<file path="src/rtl/logic_unit_pipe.sv">
// logic_unit_pipe: WIDTH-bit bitwise logic unit with an accumulator operand,
// behind a two-stage valid/ready pipeline that also produces zero/negative flags.
module logic_unit_pipe #(
    parameter int unsigned      WIDTH     = 16,
    parameter logic [WIDTH-1:0] ACC_RESET = '0
) (
    input  logic             clk,
    input  logic             rst_n,
    input  logic             in_valid,
    output logic             in_ready,
    input  logic [WIDTH-1:0] a,
    input  logic [WIDTH-1:0] b,
    input  logic [2:0]       op,
    input  logic             acc_sel,
    input  logic             acc_clr,
    output logic             out_valid,
    input  logic             out_ready,
    output logic [WIDTH-1:0] out,
    output logic             zr,
    output logic             ng
);

    localparam logic [2:0] OP_AND  = 3'd0;
    localparam logic [2:0] OP_OR   = 3'd1;
    localparam logic [2:0] OP_XOR  = 3'd2;
    localparam logic [2:0] OP_NAND = 3'd3;
    localparam logic [2:0] OP_NOR  = 3'd4;
    localparam logic [2:0] OP_XNOR = 3'd5;
    localparam logic [2:0] OP_NOTA = 3'd6;
    localparam logic [2:0] OP_PASB = 3'd7;

    function automatic logic [WIDTH-1:0] bitwise_op(
        input logic [2:0]       sel,
        input logic [WIDTH-1:0] x,
        input logic [WIDTH-1:0] y
    );
        logic [WIDTH-1:0] r;
        case (sel)
            OP_AND:  r = x & y;
            OP_OR:   r = x | y;
            OP_XOR:  r = x ^ y;
            OP_NAND: r = ~(x & y);
            OP_NOR:  r = ~(x | y);
            OP_XNOR: r = ~(x ^ y);
            OP_NOTA: r = ~x;
            OP_PASB: r = y;
            default: r = '0;
        endcase
        return r;
    endfunction

    function automatic logic is_zero(input logic [WIDTH-1:0] x);
        return (x == '0);
    endfunction

    logic             s1_valid_r;
    logic [WIDTH-1:0] s1_a_r;
    logic [WIDTH-1:0] s1_b_r;
    logic [2:0]       s1_op_r;
    logic             s1_acc_sel_r;
    logic             s2_valid_r;
    logic [WIDTH-1:0] out_r;
    logic             zr_r;
    logic             ng_r;
    logic [WIDTH-1:0] acc_r;

    logic             in_accept_s;
    logic             s1_move_s;
    logic             in_ready_s;
    logic             out_accept_s;
    logic [WIDTH-1:0] a_eff_s;
    logic [WIDTH-1:0] result_s;
    logic             s1_valid_nx_s;
    logic             s2_valid_nx_s;
    logic [WIDTH-1:0] acc_nx_s;

    assign s1_move_s    = s1_valid_r & (~s2_valid_r | out_ready);
    assign in_ready_s   = ~s1_valid_r | s1_move_s;
    assign in_accept_s  = in_valid & in_ready_s;
    assign out_accept_s = s2_valid_r & out_ready;

    assign in_ready  = in_ready_s;
    assign out_valid = s2_valid_r;
    assign out       = out_r;
    assign zr        = zr_r;
    assign ng        = ng_r;

    // Operand select and result datapath for the op sitting in S1.
    always_comb begin
        a_eff_s  = '0;
        result_s = '0;
        if (s1_acc_sel_r) begin
            a_eff_s = acc_r;
        end else begin
            a_eff_s = s1_a_r;
        end
        result_s = bitwise_op(s1_op_r, a_eff_s, s1_b_r);
    end

    // Next-state for stage occupancy and the accumulator.
    always_comb begin
        s1_valid_nx_s = s1_valid_r;
        s2_valid_nx_s = s2_valid_r;
        acc_nx_s      = acc_r;
        if (in_accept_s) begin
            s1_valid_nx_s = 1'b1;
        end else if (s1_move_s) begin
            s1_valid_nx_s = 1'b0;
        end else begin
            s1_valid_nx_s = s1_valid_r;
        end
        // A refill from S1 keeps S2 occupied even when the consumer drains it.
        if (s1_move_s) begin
            s2_valid_nx_s = 1'b1;
        end else if (out_accept_s) begin
            s2_valid_nx_s = 1'b0;
        end else begin
            s2_valid_nx_s = s2_valid_r;
        end
        // Clear has priority over the result write-back.
        if (acc_clr) begin
            acc_nx_s = ACC_RESET;
        end else if (s1_move_s) begin
            acc_nx_s = result_s;
        end else begin
            acc_nx_s = acc_r;
        end
    end

    // Pipeline control state and accumulator register.
    always_ff @(posedge clk or negedge rst_n) begin
        if (!rst_n) begin
            s1_valid_r <= 1'b0;
            s2_valid_r <= 1'b0;
            acc_r      <= ACC_RESET;
        end else begin
            s1_valid_r <= s1_valid_nx_s;
            s2_valid_r <= s2_valid_nx_s;
            acc_r      <= acc_nx_s;
        end
    end

    // S1 operand capture on accepted transfers.
    always_ff @(posedge clk or negedge rst_n) begin
        if (!rst_n) begin
            s1_a_r       <= '0;
            s1_b_r       <= '0;
            s1_op_r      <= 3'd0;
            s1_acc_sel_r <= 1'b0;
        end else if (in_accept_s) begin
            s1_a_r       <= a;
            s1_b_r       <= b;
            s1_op_r      <= op;
            s1_acc_sel_r <= acc_sel;
        end else begin
            s1_a_r       <= s1_a_r;
            s1_b_r       <= s1_b_r;
            s1_op_r      <= s1_op_r;
            s1_acc_sel_r <= s1_acc_sel_r;
        end
    end

    // S2 result and flag registers; they hold while stalled or empty.
    always_ff @(posedge clk or negedge rst_n) begin
        if (!rst_n) begin
            out_r <= '0;
            zr_r  <= 1'b0;
            ng_r  <= 1'b0;
        end else if (s1_move_s) begin
            out_r <= result_s;
            zr_r  <= is_zero(result_s);
            ng_r  <= result_s[WIDTH-1];
        end else begin
            out_r <= out_r;
            zr_r  <= zr_r;
            ng_r  <= ng_r;
        end
    end

endmodule
</file>
<file path="config.mk">
export PLATFORM = asap7
export DESIGN_NAME = logic_unit_pipe
export DESIGN_NICKNAME = d
export VERILOG_FILES = /design/src/rtl/logic_unit_pipe.sv
export SDC_FILE = /design/constraint.sdc
export NUM_CORES = 1
export LEC_CHECK = 0
export BUFFER_PORTS_ARGS = -buffer_cell BUFx4_ASAP7_75t_R
export CELL_PAD_IN_SITES_DETAIL_PLACEMENT = 1
export CELL_PAD_IN_SITES_GLOBAL_PLACEMENT = 1
export CORE_MARGIN = 0.5
export CORE_UTILIZATION = 47
export CORNER = WC
export DETAILED_ROUTE_END_ITERATION = 16
export PLACE_DENSITY_LB_ADDON = 0.05
export SYNTH_ARGS = -nofsm -noshare
export SYNTH_HDL_FRONTEND = slang
export SYNTH_SLANG_ARGS = --single-unit
</file>
<file path="constraint.sdc">
# times in ps, capacitances in fF
create_clock -name clk -period 560 [get_ports clk]
set_clock_uncertainty 5 [all_clocks]
set_input_delay 112 -clock clk [delete_from_list [all_inputs] [get_ports clk]]
set_output_delay 112 -clock clk [all_outputs]
set_load 1 [all_outputs]
</file>
# Word-level counts from Yosys, hierarchy flattened
# Index checks and enable logic that the tools add are counted.
[classes]
n_mux = 8
n_lt_le_gt_ge = 0
div_mod_pow = 0
shift = 0
bitwise = 14
multipliers = 0
n_eq_ne = 7
n_addsub = 0
reduce_logical = 5
[op_table]
columns = ["cell", "n"]
rows = [
  ["one-hot mux 16 bit (8 select lines)", 1],
  ["NOT 16 bit", 4],
  ["two-way mux 16 bit", 3],
  ["bitwise AND 16 bit", 1],
  ["zero test 16 bit", 1],
  ["bitwise OR 16 bit", 1],
  ["XOR 16 bit", 1],
  ["== test 3 bit, second input constant", 4],
  ["== test 3 x 2 -> 1 bit, second input constant", 2],
  ["nonzero test 2 bit", 3],
  ["two-way mux 1 bit", 4],
  ["bitwise AND 1 bit", 3],
  ["== test 3 x 1 -> 1 bit, second input constant", 1],
  ["zero test 3 bit", 1],
  ["NOT 1 bit", 2],
  ["bitwise OR 1 bit", 2],
]
[totals]
reg_bits = 72
wordCells = 44
mem_bits_ro = 0
latch_bits = 0
ramBits = 0
mem_count = 0

# Depth between registers and ports, before layout
# Gate-level depths: netlist of the first run.
[logic_depth]
word_depth = 6
ltp_mapped = 9

# Least setup slack after synthesis of the first run
# No wires, ideal clock.
[synth_timing]
path_kind = "reg-to-reg"
start = "register s1_op_r[2]"
end = "register zr_r, in the netlist zr"
n_path_buf = 2
arrival_ps = 466.8
path_slack_ps = 55.2
path_stages_with_launch = 10
cell_sequence = "DFFASRHQNx1 -> INVx1 -> AND2x2 -> BUFx3 -> NAND2x1 -> OA221x2 -> AOI22x1 -> AND5x1 -> AO32x1 -> BUFx3"
[synth_via]
elab_chain_len = 3
[synth_rtl]
columns = ["element", "line", "text"]
rows = [
  ["start, declared", "59", "logic [2:0] s1_op_r;"],
  ["start signal, assigned", "153", "s1_op_r <= op;"],
  ["start signal, assigned", "158", "s1_op_r <= s1_op_r;"],
  ["== test 3 bit, or another cell as far along", "38", "case (sel)"],
  ["one-hot mux 16 bit (8 select lines) (*)", "38", ""],
  ["zero test 16 bit (*)", "53", "return (x == '0);"],
  ["end signal, assigned", "171", "zr_r <= is_zero(result_s);"],
  ["end signal, assigned", "175", "zr_r <= zr_r;"],
  ["end, declared", "63", "logic zr_r;"],
]
# Mark *: on every way between the ends. The rest lies on a longest branch, timed or not.
# A chain may end at the register's enable or synchronous reset.

# Worst setup path after layout of the first run
[layout_timing]
start = "register s1_acc_sel_r"
end = "register zr_r, in the netlist zr"
[layout_via]
elab_chain_len = 5
[layout_rtl]
columns = ["element", "line", "text"]
rows = [
  ["start, declared", "60", "logic s1_acc_sel_r;"],
  ["start signal, assigned", "154", "s1_acc_sel_r <= acc_sel;"],
  ["start signal, assigned", "159", "s1_acc_sel_r <= s1_acc_sel_r;"],
  ["two-way mux 16 bit (*)", "92", "if (s1_acc_sel_r) begin"],
  ["XOR 16 bit, or another cell as far along", "41, 44", ""],
  ["NOT 16 bit, on equally long branches", "44, 42, 43", ""],
  ["one-hot mux 16 bit (8 select lines) (*)", "38", ""],
  ["zero test 16 bit (*)", "53", ""],
]
# Marks and branches as above.

==> run metrics, run 1 <==
outcome=finished clean; share of cells above drive strength 1=0.280; DRT Pass-1 Iters=4; Slew HR=0.251; clk sinks=roughly 70; unrepaired setup endpoints after global routing=no; TritonCTS Buffers=9; # diodes=0; R2R Path Start=s1_acc_sel_r; FF-to-FF path depth=8; hold path start=out_ready; vias=roughly 4.8k; Ys Warns=1; Hold Path Depth=2; GR Util All Layers=0.110; placed cell count=approximately 680; Max IR drop VDD=1.85 mV; largest cells by area after synthesis=DFFASRHQNx1 (41%), AO21x1 (10%), NOR2x1 (7.5%); Clk pin slew, worst setup/hold paths=~33 ps; largest area contributor in the netlist=DFFASRHQNx1; die extent in x=12.8 microns; PortBufs=60; reg2reg setup slack=50 ps; CTS Root Buffer Type=BUFx4; Final Cycle Share=0.911; Place WS=~54 ps; endpoints failing hold=0; largest net degree at the start of global routing=66; Final Net Count=643; cell area after synthesis=approximately 65 sq um; final setup TNS=0 ps; # setup viols final=0; #FFs+latches synth=just over 70; # IOs=between 60 and 70; minimum clock period=510 ps; mean routed wirelength per cell=approximately 2.0 microns; Sw Share=0.362; Post-Synthesis Cells=about 490; final wirelength=about 1400 microns; Critical Path End Type=flop; H-tree Lvls=3; first-pass GRT wire length=approximately 2300 microns; FMAX=between 1500 and 2000 MHz; most common cell after layout, fill and taps aside=AO21x1; Clk Latency, worst-skew pair=91 ps; most frequent cells in the layout=AO21x1 (74), DFFASRHQNx1 (71), TIEHIx1 (71); Pins Over Slew Limit=0; Worst Hold Class=in2reg; M3 wire length=around 670 microns; row count=43; Layout area overhead=18.2%; RR Endpoint=zr; Core Box Area=135 sq um; kind of critical path=reg2reg; Worst-Margin Slew=240 ps; Final ANT Viol Nets=0; count of cell types in the netlist=27; post-cts resize count=0; DP HPWL=around 1000 microns; logic gate share of total power=0.441; Worst EP arrival=~570 ps; Iteration-0 DRC Markers=90; wire length on M2=approximately 610 microns; Final Instance Area=around 77 sq um; DIE HEIGHT=~13 microns; vias per inst=6.89; Initial Util=0.479; RD Place Congestion=0.536; Setup WS post-layout=49.6 ps; Pwr Density=slightly above 5000 nW/um^2; Worst Path Max Fanout=11; Post CTS Setup Buffer Count=0; Post-route DRC=0; Leak=between 600 and 700 nW; Sw Pwr=between 0.0001 and 0.00015 W; Seq/Total Area, Yosys=0.415; Hold Crit Endpoint=out_valid; CTS tree=built; vias in the first global route=around 4.6k; Hold WS=about 34 ps; MaxCap Viol Count=0; hold_buf cts=0; area of placed instances=approximately 75 sq um; CP Launch Type=flop; Int Pwr=0.000248 W; M4 routed WL=about 80 microns; Critical Path RT=616 ps; Mapped Avg Cell Area=between 0.1 and 0.15 sq um; grt ovf=0; clock share of power=0.190; post-route insts no fill=between 600 and 700; sequential share of power=0.369; Yosys top cell area share=0.415; clk buf depth=2; total die area=around 160 sq um
-- critical path, stage by stage, from the launching register on --
cell and delay, ps:
DFFASRHQNx1 104, BUFx2 61, AND2x2 44, AO21x1 51, OR3x1 50, AO21x1 40
AOI22x1 25, AND5x1 63, AO32x1 37
-- power by group through the flow --
stage          sequential, W  clock (W)  combinational (W)
2_1_floorplan       0.000142          0           0.000135
6_report            0.000144  0.0000743           0.000172
3_3_place_gp        0.000146          0           0.000169
5_1_grt             0.000145  0.0000795           0.000181
4_1_cts             0.000144  0.0000753           0.000172
3_5_place_dp        0.000146          0           0.000172
-- synth_stat cells --
| cell type | count |
|---|---|
| AO21x1 | 74 |
| DFFASRHQNx1 | 71 |
| NOR2x1 | 56 |
| INVx1 | 45 |
| BUFx2 | 36 |
| OR3x1 | 32 |
| AND2x2 | 29 |
| AOI21x1 | 23 |
| AND3x1 | 16 |
| OA211x2 | 15 |
| NAND2x1 | 11 |
| AOI211x1 | 10 |
| OA21x2 | 10 |
| OAI21x1 | 10 |
| OA22x2 | 7 |
| OR4x1 | 7 |
| AO21x2 | 5 |
| BUFx3 | 5 |
| OA221x2 | 5 |
| OR2x2 | 5 |
| AOI22x1 | 4 |
| AO221x1 | 3 |
| AND5x1 | 2 |
| AO22x1 | 1 |
| AO32x1 | 1 |
| BUFx6f | 1 |
| TIEHIx1 | 1 |
-- per-stage QoR --
stage	total power [W]	utilization
2_1_floorplan	0.000276	-
3_3_place_gp	0.000314	0.555
3_5_place_dp	0.000318	0.555
4_1_cts	0.000392	0.567
5_1_grt	0.000406	0.567
6_report	0.000390	0.567
-- how the worst max path moves through the flow --
stage | startpoint | end | slack (ps) | cells past startpoint
after floorplan | s1_op_r[2] | zr | 55 | 9
after global placement | s1_acc_sel_r | zr | 62 | 8
after detailed placement | s1_acc_sel_r | zr | 54 | 8
after CTS | s1_acc_sel_r | zr | 50 | 8
after global routing | s1_acc_sel_r | zr | 33 | 8
final | s1_acc_sel_r | zr | 50 | 8
-- logic make-up (layout without fill, tap and decap cells) --
group / after synthesis / in the layout / share of synthesized area
other cells: 1 / 71 / 0.000674
compound gates: 168 / 168 / 0.290
buf+inv: 87 / 139 / 0.0797
simple gates: 158 / 158 / 0.215
flops: 71 / 71 / 0.415
-- layout make-up --
class | count | area, sq um
fillers | 1022 | 58.7
multi-input cells | 326 | 32.8
flip-flops and latches | 71 | 26.9
repair buffers | 78 | 7.92
tie cells | 71 | 3.11
well taps | 86 | 2.51
inverters | 45 | 1.97
clock buffers | 16 | 1.56
-- sequential cells by signal (all words and copies together), names as in the netlist --
signal        count
s1_acc_sel_r      1
out              16
zr                1
s1_valid_r        1
s1_op_r           3
s1_a_r           16
s1_b_r           16
acc_r            16
out_valid         1
-- layer usage --
layer  share of wire  up-vias  GRT usage
M7                 0        -          0
M6                 0        0          0
M5             0.021        0     0.0302
M4             0.057       35     0.0250
M3              0.48      229      0.204
M2              0.44     2690      0.283
M1                 -     1824          -
No activity file was read; power rests on OpenSTA's default activity.
==> run 2, diff against run 1 <==
--- a/config.mk
+++ b/config.mk
@@ -5,11 +5,12 @@
 export SDC_FILE = /design/constraint.sdc
 export NUM_CORES = 1
 export LEC_CHECK = 0
+export ABC_AREA = 1
 export BUFFER_PORTS_ARGS = -buffer_cell BUFx4_ASAP7_75t_R
 export CELL_PAD_IN_SITES_DETAIL_PLACEMENT = 1
 export CELL_PAD_IN_SITES_GLOBAL_PLACEMENT = 1
 export CORE_MARGIN = 0.5
-export CORE_UTILIZATION = 47
+export CORE_UTILIZATION = 48
 export CORNER = WC
 export DETAILED_ROUTE_END_ITERATION = 16
 export PLACE_DENSITY_LB_ADDON = 0.05
==> run metrics, run 2 <==
reg2reg setup slack=between 20 and 25 ps; die extent in x=between 10 and 15 microns; Hold Path Depth=2; first-pass GRT wire length=between 2000 and 3000 microns; Pins Over Slew Limit=0; CTS Root Buffer Type=BUFx4; TritonCTS Buffers=9; worst path bufs/invs=2; Hold WS=around 33 ps; largest net degree at the start of global routing=64; DP HPWL=approximately 1400 microns; FMAX=between 1500 and 2000 MHz; Slew HR=0.253; Final Net Count=853; Leak=approximately 900 nW; Worst-Margin Slew=roughly 240 ps; largest area contributor in the netlist=DFFASRHQNx1; share of cells above drive strength 1=0.157; PortBufs=60; CTS tree=built; Worst Path Max Fanout=24; cells along the critical path=BUFx3 -> NOR2x1 -> INVx1 -> NAND2x1 -> AOI21x1 -> NOR2x1 -> NAND3x1 -> NOR2x1 -> OR3x1 -> AOI21x1; ys flop type=DFFASRHQNx1; RD Place Congestion=roughly 0.56; final wirelength=1780 microns; CP Launch Type=flop; Hold Crit Endpoint=out_valid; Final Cycle Share=0.963; clk sinks=between 70 and 80; R2R Path Start=s1_acc_sel_r; # diodes=0; minimum clock period=roughly 540 ps; fillers=1,326; Clk pin slew, worst setup/hold paths=31 ps; hold_buf cts=0; row count=48; kind of critical path=reg2reg; H-tree Lvls=3; Seq/Total Area, Yosys=0.318; largest cells by area after synthesis=DFFASRHQNx1 (32%), NAND2x1 (14%), NOR2x1 (11%); Mapped Avg Cell Area=between 0.1 and 0.15 sq um; FF-to-FF path depth=10; unrepaired setup endpoints after global routing=no; most frequent cells in the layout=NAND2x1 (133), NOR2x1 (110), INVx1 (78); CP max stage cell=DFFASRHQNx1; RR Endpoint=acc_r[9]; Crit path max-delay family=simple AND/OR/NAND/NOR gates; vias per inst=6.45; Post-route DRC=0; endpoints failing hold=0; vias in the first global route=around 6k; GR Util All Layers=0.111; Core Box Area=about 170 sq um; DRT Pass-1 Iters=4; Initial Util=0.495; Post-Synthesis Cells=between 600 and 700; leading cell types by count after synthesis=NAND2x1 (133), NOR2x1 (110), INVx1 (78), OAI21x1 (72), DFFASRHQNx1 (71); Clk Latency, worst-skew pair=92 ps; most frequent cell on the critical path=NOR2x1; # IOs=just over 60; final setup TNS=0 ps; clk buf depth=2; #FFs+latches synth=between 70 and 80; slowest stage delay, CP=approximately 110 ps; # setup viols final=0; Critical Path End Type=flop; asr flop ratio synth=1.00; Iteration-0 DRC Markers=slightly above 90; Worst Hold Class=in2reg; mean routed wirelength per cell=around 2 microns; Max IR drop VDD=1.15 mV; Yosys top cell area share=0.318; count of cell types in the netlist=27; vias=5,886; hold path start=out_ready; Ys Warns=1; cell area after synthesis=around 85 sq um; outcome=finished clean; DIE HEIGHT=between 10 and 15 microns; Layout area overhead=13.8%; Final ANT Viol Nets=0; Critical Path RT=a little over 600 ps; grt ovf=0; total die area=about 200 sq um; most frequent cell after synthesis=NAND2x1; Pwr Density=between 4000 and 5000 nW/um^2; MaxCap Viol Count=0; Worst EP arrival=594 ps; most common cell after layout, fill and taps aside=NAND2x1
run 2: changes by cell type after synthesis, moves of 16 or more:
cell     before  now
AOI21x1      23   55
NAND3x1       0   28
AO21x1       74   41
OAI21x1      10   72
NAND2x1      11  133
AND2x2       29    8
INVx1        45   78
BUFx2        36   20
NOR2x1       56  110
run 2: stage by stage:
stage                     instance area [sq um]  std cells  setup slack [ps]   util  total power [W]
after floorplan                            87.6        759              98.1      -         0.000321
after global placement                     94.5        897              31.6  0.554         0.000360
after detailed placement                   94.5        897              18.0  0.554         0.000366
after CTS                                  96.2        912              16.7  0.563         0.000443
after global routing                       96.2        912              3.09  0.563         0.000460
final                                      96.2        912              20.8  0.563         0.000441
run 2: report_power, final:
group | switching (W) | internal [W]
Sequential | 0.0000256 | 0.000123
Combinational | 0.000127 | 0.0000857
Clock | 0.0000376 | 0.0000406
Total | 0.000190 | 0.000250
run 2: worst max-delay path by stage:
| stage | from | end | slack [ps] | cells after the start |
|---|---|---|---|---|
| 2_1_floorplan | s1_op_r[1] | acc_r[9] | 98 | 11 |
| 3_3_place_gp | s1_acc_sel_r | acc_r[5] | 32 | 9 |
| 3_5_place_dp | s1_acc_sel_r | acc_r[5] | 18 | 9 |
| 6_report | s1_acc_sel_r | acc_r[9] | 21 | 10 |
| 5_1_grt | s1_acc_sel_r | acc_r[9] | 3 | 10 |
| 4_1_cts | s1_acc_sel_r | acc_r[5] | 17 | 9 |
run 2: area by class of cell:
type                            instances  area, sq um  area share
Tie cell                               71         3.11      0.0323
Multi-Input combinational cell        494         49.9       0.519
Tap cell                               96         2.80      0.0291
Sequential cell                        71         26.9       0.280
Timing Repair Buffer                   78         7.73      0.0803
Clock buffer                           15         1.66      0.0173
Inverter                               87         4.11      0.0427
run 2: logic make-up (layout without fill, tap and decap cells):
family | count (synthesis) | after routing | synth area share
other | 1 | 71 | 0.000518
AND/OR/NAND/NOR | 323 | 323 | 0.369
buffers and inverters | 123 | 180 | 0.0907
AO/OA/AOI/OAI | 171 | 171 | 0.221
flip-flops | 71 | 71 | 0.318
run 2: metal layers:
layer / wire length [microns] / up-vias / track usage
M3: 868 / 205 / 0.215
M2: 791 / 3306 / 0.280
M6: 0 / 0 / 0
M1: - / 2349 / -
M4: 93 / 26 / 0.0226
M5: 24 / 0 / 0.0233
M7: 0 / - / 0
run 2: repair_timing:
action / 4_1_cts / 5_1_grt
endpoints found under the hold margin: 0 / 0
resized for setup: 0 / 2
setup buffers: 0 / 0
setup endpoints to repair: 0 / 2
==> run 3, diff against run 2 <==
--- a/config.mk
+++ b/config.mk
@@ -10,7 +10,7 @@
 export CELL_PAD_IN_SITES_DETAIL_PLACEMENT = 1
 export CELL_PAD_IN_SITES_GLOBAL_PLACEMENT = 1
 export CORE_MARGIN = 0.5
-export CORE_UTILIZATION = 48
+export CORE_UTILIZATION = 43
 export CORNER = WC
 export DETAILED_ROUTE_END_ITERATION = 16
 export PLACE_DENSITY_LB_ADDON = 0.05
==> run metrics, run 3 (same netlist as run 2, synthesis figures left out) <==
vias per inst=around 6.5; Iteration-0 DRC Markers=just over 90; Critical Path End Type=flop; Final Net Count=855; mean routed wirelength per cell=between 1.5 and 2 microns; most frequent cells in the layout=NAND2x1 (133), NOR2x1 (110), INVx1 (78); share of cells above drive strength 1=0.157; Critical Path RT=612 ps; Pwr Density=around 4600 nW/um^2; first-pass GRT wire length=2910 microns; total die area=about 230 sq um; hold_buf cts=0; minimum clock period=between 500 and 600 ps; Post-route DRC=0; R2R Path Start=s1_acc_sel_r; die extent in x=around 15 microns; RD Place Congestion=slightly below 0.6; CTS Root Buffer Type=BUFx4; MaxCap Viol Count=0; most common cell after layout, fill and taps aside=NAND2x1; DP HPWL=~1400 microns; Post CTS Setup Buffer Count=0; Layout area overhead=14.1%; CP Launch Type=flop; row count=51; unrepaired setup endpoints after global routing=no; grt ovf=0; PortBufs=60; Final Cycle Share=0.957; Leak=between 900 and 1000 nW; Worst Path Max Fanout=20; Clk pin slew, worst setup/hold paths=~32 ps; hold path start=out_ready; # diodes=0; Initial Util=0.441; FF-to-FF path depth=10; GR Util All Layers=0.102; TritonCTS Buffers=9; largest net degree at the start of global routing=51; Worst Hold Class=in2reg; Hold Path Depth=2; FMAX=between 1500 and 2000 MHz; DRT Pass-1 Iters=3; # IOs=61; CTS tree=built; Worst-Margin Slew=approximately 210 ps; Worst EP arrival=588 ps; final setup TNS=0 ps; outcome=finished clean; clk sinks=between 70 and 80; Final ANT Viol Nets=0; clk buf depth=2; reg2reg setup slack=approximately 24 ps; vias in the first global route=between 5k and 6k; vias=~5.9k; Pins Over Slew Limit=0; Slew HR=0.329; post-cts resize count=0; Clk Latency, worst-skew pair=93 ps; Hold Crit Endpoint=out_valid; DIE HEIGHT=~15 microns; area of placed instances=~95 sq um; Max IR drop VDD=between 1 and 1.5 mV; Core Box Area=between 150 and 200 sq um; RR Endpoint=acc_r[5]; endpoints failing hold=0; # setup viols final=0; final wirelength=between 1500 and 2000 microns; fillers=~1.4k; H-tree Lvls=3; kind of critical path=reg2reg; Final Instance Area=just under 100 sq um
[run 3: cell types whose count changed in the layout (fill, tap and decap cells not counted)]
cell and change:
BUFx2 -3, BUFx3 +5, BUFx6f -1, BUFx8 -2, BUFx4f -1, BUFx10 +2
[run 3: how the worst max path moves through the flow]
stage / start / cells after the start / slack (ps) / endpoint
5_1_grt: s1_acc_sel_r / 10 / 2 / acc_r[5]
3_5_place_dp: s1_acc_sel_r / 10 / 31 / acc_r[5]
4_1_cts: s1_acc_sel_r / 10 / 25 / acc_r[5]
2_1_floorplan: s1_op_r[1] / 11 / 98 / acc_r[9]
3_3_place_gp: s1_acc_sel_r / 10 / 44 / acc_r[2]
6_report: s1_acc_sel_r / 10 / 24 / acc_r[5]
[run 3: power breakdown]
| group | switching, W | internal (W) |
|---|---|---|
| logic | 0.000127 | 0.0000863 |
| registers | 0.0000255 | 0.000123 |
| clock network | 0.0000370 | 0.0000403 |
[run 3: area by class of cell]
| cell class | instances | area (sq um) | share of cell area |
|---|---|---|---|
| Clock buffer | 13 | 1.57 | 0.0163 |
| Inverter | 87 | 4.11 | 0.0426 |
| Multi-Input combinational cell | 494 | 49.9 | 0.518 |
| Sequential cell | 71 | 26.9 | 0.279 |
| Tap cell | 102 | 2.97 | 0.0309 |
| Tie cell | 71 | 3.11 | 0.0322 |
| Timing Repair Buffer | 80 | 7.83 | 0.0812 |
[run 3: per-layer routing]
metal | routed length [microns] | track usage | up-vias | part of all wire
M2 | 849 | 0.266 | 3325 | 0.47
M7 | 0 | 0 | - | 0
M1 | - | - | 2351 | -
M5 | 28 | 0.0203 | 0 | 0.015
M3 | 854 | 0.195 | 219 | 0.47
M6 | 0 | 0 | 0 | 0
M4 | 81 | 0.0178 | 28 | 0.045
[run 3: critical path, cell delays in order, from the launching register on]
cell	delay, ps
DFFASRHQNx1	116
BUFx3	84
NOR2x1	39
INVx1	39
AOI21x1	32
NOR2x1	24
NOR2x1	23
NAND3x1	23
NOR2x1	29
OR3x1	58
AOI21x1	21
[run 3: metrics by stage]
| step | hold WS [ps] | utilization | std cells | setup slack, ps | total power [W] |
|---|---|---|---|---|---|
| finish | 36.7 | 0.503 | 918 | 23.9 | 0.000441 |
| global route | 28.8 | 0.503 | 918 | 1.75 | 0.000460 |
| CTS | 32.4 | 0.503 | 918 | 25.4 | 0.000444 |
| detailed placement | 78.5 | 0.494 | 905 | 31.0 | 0.000367 |
| global placement | 77.7 | 0.494 | 905 | 44.3 | 0.000363 |
| floorplan | 74.7 | - | 759 | 98.1 | 0.000321 |
